--- config.mk ---
export PLATFORM = asap7
export DESIGN_NAME = uart_cmd_ctrl
export DESIGN_NICKNAME = d
export VERILOG_FILES = /design/src/rtl/uart_pkg.sv /design/src/rtl/uart_cmd_fifo.sv /design/src/rtl/uart_cmd_ctrl.sv
export SDC_FILE = /design/constraint.sdc
export NUM_CORES = 1
export LEC_CHECK = 0
export BUFFER_PORTS_ARGS = -buffer_cell BUFx2_ASAP7_75t_R
export CAP_MARGIN = 20
export CELL_PAD_IN_SITES_DETAIL_PLACEMENT = 1
export CELL_PAD_IN_SITES_GLOBAL_PLACEMENT = 2
export CORE_ASPECT_RATIO = 1.1
export CORE_MARGIN = 1
export CORE_UTILIZATION = 40
export CORNER = TC
export DETAILED_ROUTE_END_ITERATION = 8
export PLACE_DENSITY = 0.84
export SYNTH_ARGS = -nofsm -noshare
export SYNTH_HDL_FRONTEND = slang
export SYNTH_SLANG_ARGS = --single-unit
--- constraint.sdc ---
# times in ps, capacitances in fF
create_clock -name clk -period 385 [get_ports clk]
set_clock_uncertainty 10 [all_clocks]
set_input_delay 77 -clock clk [delete_from_list [all_inputs] [get_ports clk]]
set_output_delay 77 -clock clk [all_outputs]
set_load 0.5 [all_outputs]
--- src/rtl/uart_pkg.sv ---
// Shared definitions for the UART command front-end.
// Holds the command word field positions, default clock/baud constants and the
// controller state encoding. State codes are plain localparams on a 3-bit type
// so older tools and waveform scripts that expect fixed codes keep working.
package uart_pkg;

  // Command word layout: {wr, addr[6:0], wdata[7:0]}
  localparam int unsigned WR_BIT   = 15;
  localparam int unsigned ADDR_MSB = 14;
  localparam int unsigned ADDR_LSB = 8;
  localparam int unsigned DATA_MSB = 7;

  // Defaults of the downstream UART block
  localparam int unsigned CLK_FREQ_HZ = 50_000_000;
  localparam int unsigned BAUD_RATE   = 115_200;

  typedef logic [2:0] state_t;

  localparam state_t IDLE      = 3'd0;
  localparam state_t ISSUE     = 3'd1;
  localparam state_t WAIT_DONE = 3'd2;
  localparam state_t WAIT_RSP  = 3'd3;
  localparam state_t RESP      = 3'd4;

endpackage

--- src/rtl/uart_cmd_fifo.sv ---
// Synchronous FIFO for queued host commands.
// Ports:
//   clk, rst  - clock and synchronous active-high reset
//   push      - write request; ignored while full
//   wdata     - data to write
//   pop       - read request; ignored while empty
//   rdata     - head entry (valid while not empty)
//   full      - count == DEPTH
//   empty     - count == 0
//   count     - current occupancy
// DEPTH must be a power of 2 (>= 2) so the pointers wrap by overflow.
module uart_cmd_fifo #(
  parameter int unsigned WIDTH = 16,
  parameter int unsigned DEPTH = 8
) (
  input  logic                     clk,
  input  logic                     rst,
  input  logic                     push,
  input  logic [WIDTH-1:0]         wdata,
  input  logic                     pop,
  output logic [WIDTH-1:0]         rdata,
  output logic                     full,
  output logic                     empty,
  output logic [$clog2(DEPTH):0]   count
);

  localparam int unsigned PTR_W = $clog2(DEPTH);
  localparam int unsigned CNT_W = PTR_W + 1;

  logic [WIDTH-1:0] mem [DEPTH];
  logic [PTR_W-1:0] wr_ptr_q;
  logic [PTR_W-1:0] rd_ptr_q;
  logic             do_push;
  logic             do_pop;

  assign full    = (count == CNT_W'(DEPTH));
  assign empty   = (count == '0);
  assign do_push = push && !full;
  assign do_pop  = pop && !empty;
  assign rdata   = mem[rd_ptr_q];

  always_ff @(posedge clk) begin
    if (rst) begin
      wr_ptr_q <= '0;
      rd_ptr_q <= '0;
      count    <= '0;
    end else begin
      if (do_push) wr_ptr_q <= wr_ptr_q + 1'b1;
      if (do_pop)  rd_ptr_q <= rd_ptr_q + 1'b1;
      case ({do_push, do_pop})
        2'b10:   count <= count + 1'b1;
        2'b01:   count <= count - 1'b1;
        default: count <= count;
      endcase
    end
  end

  // Storage needs no reset; contents are only visible through the pointers.
  always_ff @(posedge clk) begin
    if (do_push) mem[wr_ptr_q] <= wdata;
  end

endmodule

--- src/rtl/uart_cmd_ctrl.sv ---
// Command front-end for the UART command/transmit block.
// Buffers host register-access commands, issues them one at a time over the
// cmd_vld/cmd_rdy style handshake and returns a tagged response for reads
// (read data, parity error, or timeout).
// Ports:
//   clk, rst        - clock, synchronous active-high reset
//   host_cmd/vld    - host command in; host_rdy = FIFO not full
//   uart_cmd/vld    - command to UART, uart_vld is a one-cycle issue pulse
//   uart_rdy        - UART idle; drops while a frame is in flight
//   uart_read_rdy   - read result strobe, uart_read_data = {parity_err, data}
//   rsp_*           - one-cycle read response (addr, data, err, timeout)
//   busy            - FSM not idle or commands queued
//   fifo_count      - FIFO occupancy
module uart_cmd_ctrl
  import uart_pkg::*;
#(
  parameter int unsigned CMD_WIDTH  = 16,
  parameter int unsigned READ_WIDTH = 8,
  parameter int unsigned FIFO_DEPTH = 8,
  parameter int unsigned TO_CYCLES  = 100000
) (
  input  logic                          clk,
  input  logic                          rst,
  input  logic [CMD_WIDTH-1:0]          host_cmd,
  input  logic                          host_vld,
  output logic                          host_rdy,
  output logic [CMD_WIDTH-1:0]          uart_cmd,
  output logic                          uart_vld,
  input  logic                          uart_rdy,
  input  logic                          uart_read_rdy,
  input  logic [READ_WIDTH:0]           uart_read_data,
  output logic                          rsp_vld,
  output logic [6:0]                    rsp_addr,
  output logic [READ_WIDTH-1:0]         rsp_data,
  output logic                          rsp_err,
  output logic                          rsp_timeout,
  output logic                          busy,
  output logic [$clog2(FIFO_DEPTH):0]   fifo_count
);

  localparam int unsigned TO_W = $clog2(TO_CYCLES + 1);
  localparam logic [TO_W-1:0] TO_LIMIT = TO_W'(TO_CYCLES);
  // The counter starts at 2 so that the RESP cycle and the registered rsp_vld
  // cycle are included: rsp_vld lands exactly TO_CYCLES cycles after uart_vld.
  localparam logic [TO_W-1:0] TO_LOAD  = TO_W'(2);

  state_t                state_q, state_d;
  logic [CMD_WIDTH-1:0]  cmd_q;
  logic                  uart_vld_q;
  logic                  seen_low_q;
  logic                  got_rsp_q;
  logic                  to_q;
  logic [TO_W-1:0]       to_cnt_q;
  logic [READ_WIDTH:0]   rdata_q;
  logic                  rsp_vld_q;
  logic [6:0]            rsp_addr_q;
  logic [READ_WIDTH-1:0] rsp_data_q;
  logic                  rsp_err_q;
  logic                  rsp_timeout_q;

  logic [CMD_WIDTH-1:0]  fifo_rdata;
  logic                  fifo_full;
  logic                  fifo_empty;
  logic                  push;
  logic                  pop;
  logic                  issue;
  logic                  is_read;
  logic                  in_wait;
  logic                  to_fire;
  logic                  capture;

  assign push     = host_vld && !fifo_full;
  assign pop      = (state_q == IDLE) && !fifo_empty;
  assign host_rdy = !fifo_full;

  uart_cmd_fifo #(
    .WIDTH (CMD_WIDTH),
    .DEPTH (FIFO_DEPTH)
  ) u_fifo (
    .clk   (clk),
    .rst   (rst),
    .push  (push),
    .wdata (host_cmd),
    .pop   (pop),
    .rdata (fifo_rdata),
    .full  (fifo_full),
    .empty (fifo_empty),
    .count (fifo_count)
  );

  assign is_read = !cmd_q[WR_BIT];
  assign in_wait = (state_q == WAIT_DONE) || (state_q == WAIT_RSP);
  assign to_fire = in_wait && is_read && !got_rsp_q && (to_cnt_q == TO_LIMIT);
  // A strobe coinciding with the timeout is dropped so a timed-out response
  // never carries stale parity.
  assign capture = in_wait && is_read && uart_read_rdy && !got_rsp_q && !to_fire;

  always_comb begin
    state_d = state_q;
    issue   = 1'b0;
    case (state_q)
      IDLE: begin
        if (!fifo_empty) state_d = ISSUE;
      end
      ISSUE: begin
        if (uart_rdy) begin
          issue   = 1'b1;
          state_d = WAIT_DONE;
        end
      end
      WAIT_DONE: begin
        if (to_fire) begin
          state_d = RESP;
        end else if (seen_low_q && uart_rdy) begin
          state_d = is_read ? WAIT_RSP : IDLE;
        end
      end
      WAIT_RSP: begin
        if (got_rsp_q || to_fire) state_d = RESP;
      end
      RESP: begin
        state_d = IDLE;
      end
      default: state_d = IDLE;
    endcase
  end

  always_ff @(posedge clk) begin
    if (rst) begin
      state_q       <= IDLE;
      cmd_q         <= '0;
      uart_vld_q    <= 1'b0;
      seen_low_q    <= 1'b0;
      got_rsp_q     <= 1'b0;
      to_q          <= 1'b0;
      to_cnt_q      <= '0;
      rdata_q       <= '0;
      rsp_vld_q     <= 1'b0;
      rsp_addr_q    <= '0;
      rsp_data_q    <= '0;
      rsp_err_q     <= 1'b0;
      rsp_timeout_q <= 1'b0;
    end else begin
      state_q    <= state_d;
      uart_vld_q <= issue;
      if (pop) cmd_q <= fifo_rdata;

      if (issue) begin
        seen_low_q <= 1'b0;
        got_rsp_q  <= 1'b0;
        to_q       <= 1'b0;
        rdata_q    <= '0;
        if (is_read) to_cnt_q <= TO_LOAD;
      end else begin
        if ((state_q == WAIT_DONE) && !uart_rdy) seen_low_q <= 1'b1;
        if (capture) begin
          got_rsp_q <= 1'b1;
          rdata_q   <= uart_read_data;
        end
        if (to_fire) to_q <= 1'b1;
        if (in_wait && is_read && (to_cnt_q != TO_LIMIT)) to_cnt_q <= to_cnt_q + 1'b1;
      end

      rsp_vld_q <= (state_q == RESP);
      if (state_q == RESP) begin
        rsp_addr_q    <= cmd_q[ADDR_MSB:ADDR_LSB];
        rsp_data_q    <= to_q ? '0 : rdata_q[READ_WIDTH-1:0];
        rsp_err_q     <= rdata_q[READ_WIDTH];
        rsp_timeout_q <= to_q;
      end
    end
  end

  assign uart_cmd    = cmd_q;
  assign uart_vld    = uart_vld_q;
  assign rsp_vld     = rsp_vld_q;
  assign rsp_addr    = rsp_addr_q;
  assign rsp_data    = rsp_data_q;
  assign rsp_err     = rsp_err_q;
  assign rsp_timeout = rsp_timeout_q;
  assign busy        = (state_q != IDLE) || !fifo_empty;

endmodule
==> metrics.yaml <==
gp_congestion: 0.5482
status: "finished clean"
antenna_cells: 0
maxCapViolCount: 0
start_util: 0.4080
hold_violations: 0
ys.flop_type: "DFFHQNx1"
io_buffers: 70
fmax_mhz: 2783
ir_drop_mv: 4.497
fin_cells: 1332
wl_m2_mm: 1.255
slowest_delay_ps: 77
cts_sinks: 205
rows: 71
hp-class: "input pin to flip-flop"
pin_count: 71
vias_per_cell: 7.062
synth_nets: 1135
drv_slew: 0
ys_ff_latch: 205
wl_per_cell_um: 2.208
setup_viol: 0
postCtsSetupBuffers: 0
syn2layout_area_growth_pct: 10.80
setup-tns-final_ps: 0
insertion_delay_ps: 98
worstMarginPinSlew_ps: 166.2
drive_above_1_share: 0.3143
cts_resized: 0
slowest_stage: "DFFHQNx1"
routed-via-count: 9407
powerDensity_nw_per_um2: 15580
synth_cell_types: 31
slew_headroom: 0.4807
worstPathArrival_ps: 272
die_w_um: 19.72
drc: 0
rsz0062_at_grt: "false"
path_cells: "AND4x1, NAND2x1, BUFx2"
drtPass1Iterations: 3
synthArstFlopShare: 0
layout.nets: 1202
grt_usage: 0.08333
core_sq_um: 338.5
synth_area_sq_um: 138.1
htreeDepth: 1
path_clk_slew_ps: 16
first_global_vias: 8750
wl_mm: 2.941
cp-start-kind: "flip-flop"
dieArea_sq_um: 423.7
grt_pass1_wl_mm: 4.591
dpl.cell_count: 1266
final.period_utilization: 0.9332
wl_m3_mm: 1.413
dp_hpwl_mm: 1.938
timing.hold.ws_ps: 5.571
critical_path_class: "flip-flop to output pin"
grt.overflow.total: 0
leakage_nw: 134.6
cts_hold_repair.buffers: 9
wl_m4_um: 234
syn_avg_cell_area_sq_um: 0.1251
die_h_um: 21.49
yosysSeqAreaShare: 0.4329
yosysWarningCount: 1
cts_buffers: 25
fin_crit_ps: 359.3
clockBufferDepth: 3
drt_iter0_markers: 184
synth_cells: 1104
cts_tree: "done"
grt_max_degree: 108
crit_fanout: 7
cts_root_buffer: "BUFx4"
endpoint_kind: "output pin"
detail-route-antenna-nets: 0
required_ps: 298
-- path summary, 6_finish.rpt --
| check | start | slack, ps | endpoint | depth (start not counted) |
|---|---|---|---|---|
| worst min-delay path | host_cmd[3] | 6 | u_fifo.mem[3][3]$_DFFE_PP_ | 2 |
| worst max register to register | state_q[1]$_SDFFE_PP0P_ | 56 | u_fifo.count[2]$_SDFFE_PP0P_ | 8 |
| worst max-delay path | u_fifo.count[3]$_SDFFE_PP0P_ | 26 | busy | 3 |
| worst min register to register | seen_low_q$_SDFFE_PP0P_ | 45 | seen_low_q$_SDFFE_PP0P_ | 1 |
-- critical path: cells and delay by family, from the launching register on --
family        cells  cell delay [ps]
simple gates      2               73
buf+inv           1               23
flops             1               77
-- metrics by stage --
stage            util  power, mW  instance area [sq um]  setup slack, ps
6_report       0.4520      2.384                  153.0            25.70
4_1_cts        0.4497      2.394                  152.2            24.05
2_1_floorplan       -      1.699                  138.1            14.25
3_5_place_dp   0.4262      1.818                  144.3            52.42
5_1_grt        0.4520      2.467                  153.0            14.16
3_3_place_gp   0.4262      1.812                  144.3            54.74
-- synthesized netlist by cell type, types with 2 or more instances --
| cell | n | area, sq um |
|---|---|---|
| DFFHQNx1 | 205 | 59.78 |
| INVx1 | 137 | 5.992 |
| NAND2x1 | 133 | 11.63 |
| AO21x1 | 118 | 10.32 |
| OA211x2 | 110 | 12.83 |
| NOR2x1 | 96 | 8.398 |
| BUFx2 | 66 | 4.811 |
| OA21x2 | 64 | 6.532 |
| OR3x1 | 51 | 4.461 |
| AND3x1 | 26 | 2.274 |
| AND2x2 | 22 | 1.925 |
| AND4x1 | 9 | 0.9185 |
| AOI21x1 | 9 | 1.050 |
| BUFx3 | 8 | 0.6998 |
| AND5x1 | 7 | 0.8165 |
| OR5x1 | 7 | 0.8165 |
| OR4x1 | 6 | 0.6124 |
| XNOR2x2 | 6 | 0.9623 |
| OR2x2 | 5 | 0.4374 |
| OAI21x1 | 4 | 0.4666 |
| NAND3x1 | 3 | 0.4811 |
| AO221x1 | 2 | 0.2916 |
| AO32x1 | 2 | 0.2333 |
-- area by class of cell --
type / count / area (sq um)
multi-input combinational: 686 / 66.65
sequential: 205 / 59.81
tap: 142 / 4.141
inverter: 138 / 6.051
timing repair buffer: 115 / 9.098
clock inverter: 2 / 0.1458
clock buffer: 44 / 7.130
fill: 2146 / 185.5
-- flip-flops by register name, indices dropped and copies added, names as in the netlist, 4 cells and up --
register      cells
rdata_q           9
uart_cmd         16
rsp_data          8
rsp_addr          7
u_fifo.count      4
u_fifo.mem      128
to_cnt_q         17
-- layout by cell type (no fill, tap or decap), drive strengths merged --
| master | Yosys | layout |
|---|---|---|
| AND2 | 22 | 22 |
| AND3 | 26 | 26 |
| AND4 | 9 | 9 |
| AND5 | 7 | 7 |
| AO21 | 118 | 118 |
| AO211 | 1 | 1 |
| AO221 | 2 | 2 |
| AO31 | 1 | 1 |
| AO32 | 2 | 2 |
| AOI21 | 9 | 9 |
| AOI211 | 1 | 1 |
| BUF | 75 | 159 |
| DFFHQN | 205 | 205 |
| FA | 1 | 1 |
| INV | 138 | 140 |
| NAND2 | 133 | 133 |
| NAND3 | 3 | 3 |
| NOR2 | 96 | 96 |
| OA21 | 64 | 64 |
| OA211 | 110 | 110 |
| OA31 | 1 | 1 |
| OAI21 | 4 | 4 |
| OR2 | 5 | 5 |
| OR3 | 51 | 51 |
| OR4 | 7 | 7 |
| OR5 | 7 | 7 |
| XNOR2 | 6 | 6 |
-- power by group --
part,switching (mW),total (mW),internal (mW)
combinational,0.371,0.785,0.413
sequential,0.116,1.02,0.899
clock,0.233,0.584,0.351
-- cell families after synthesis --
logic type	share of synthesized area
compound gates	0.2360
xor+xnor	0.006968
fa+ha+maj	0.001478
buf+inv	0.08457
flops	0.4329
simple gates	0.2382
-- metal layers --
layer | share of wire | track usage | vias to the layer above
M7 | 0 | 0 | -
M3 | 0.48 | 0.1730 | 350
M2 | 0.43 | 0.1986 | 5166
M1 | - | - | 3837
M4 | 0.080 | 0.02059 | 54
M6 | 0 | 0 | 0
M5 | 0.013 | 0.01129 | 0
Power figures use the tool's default switching activity.
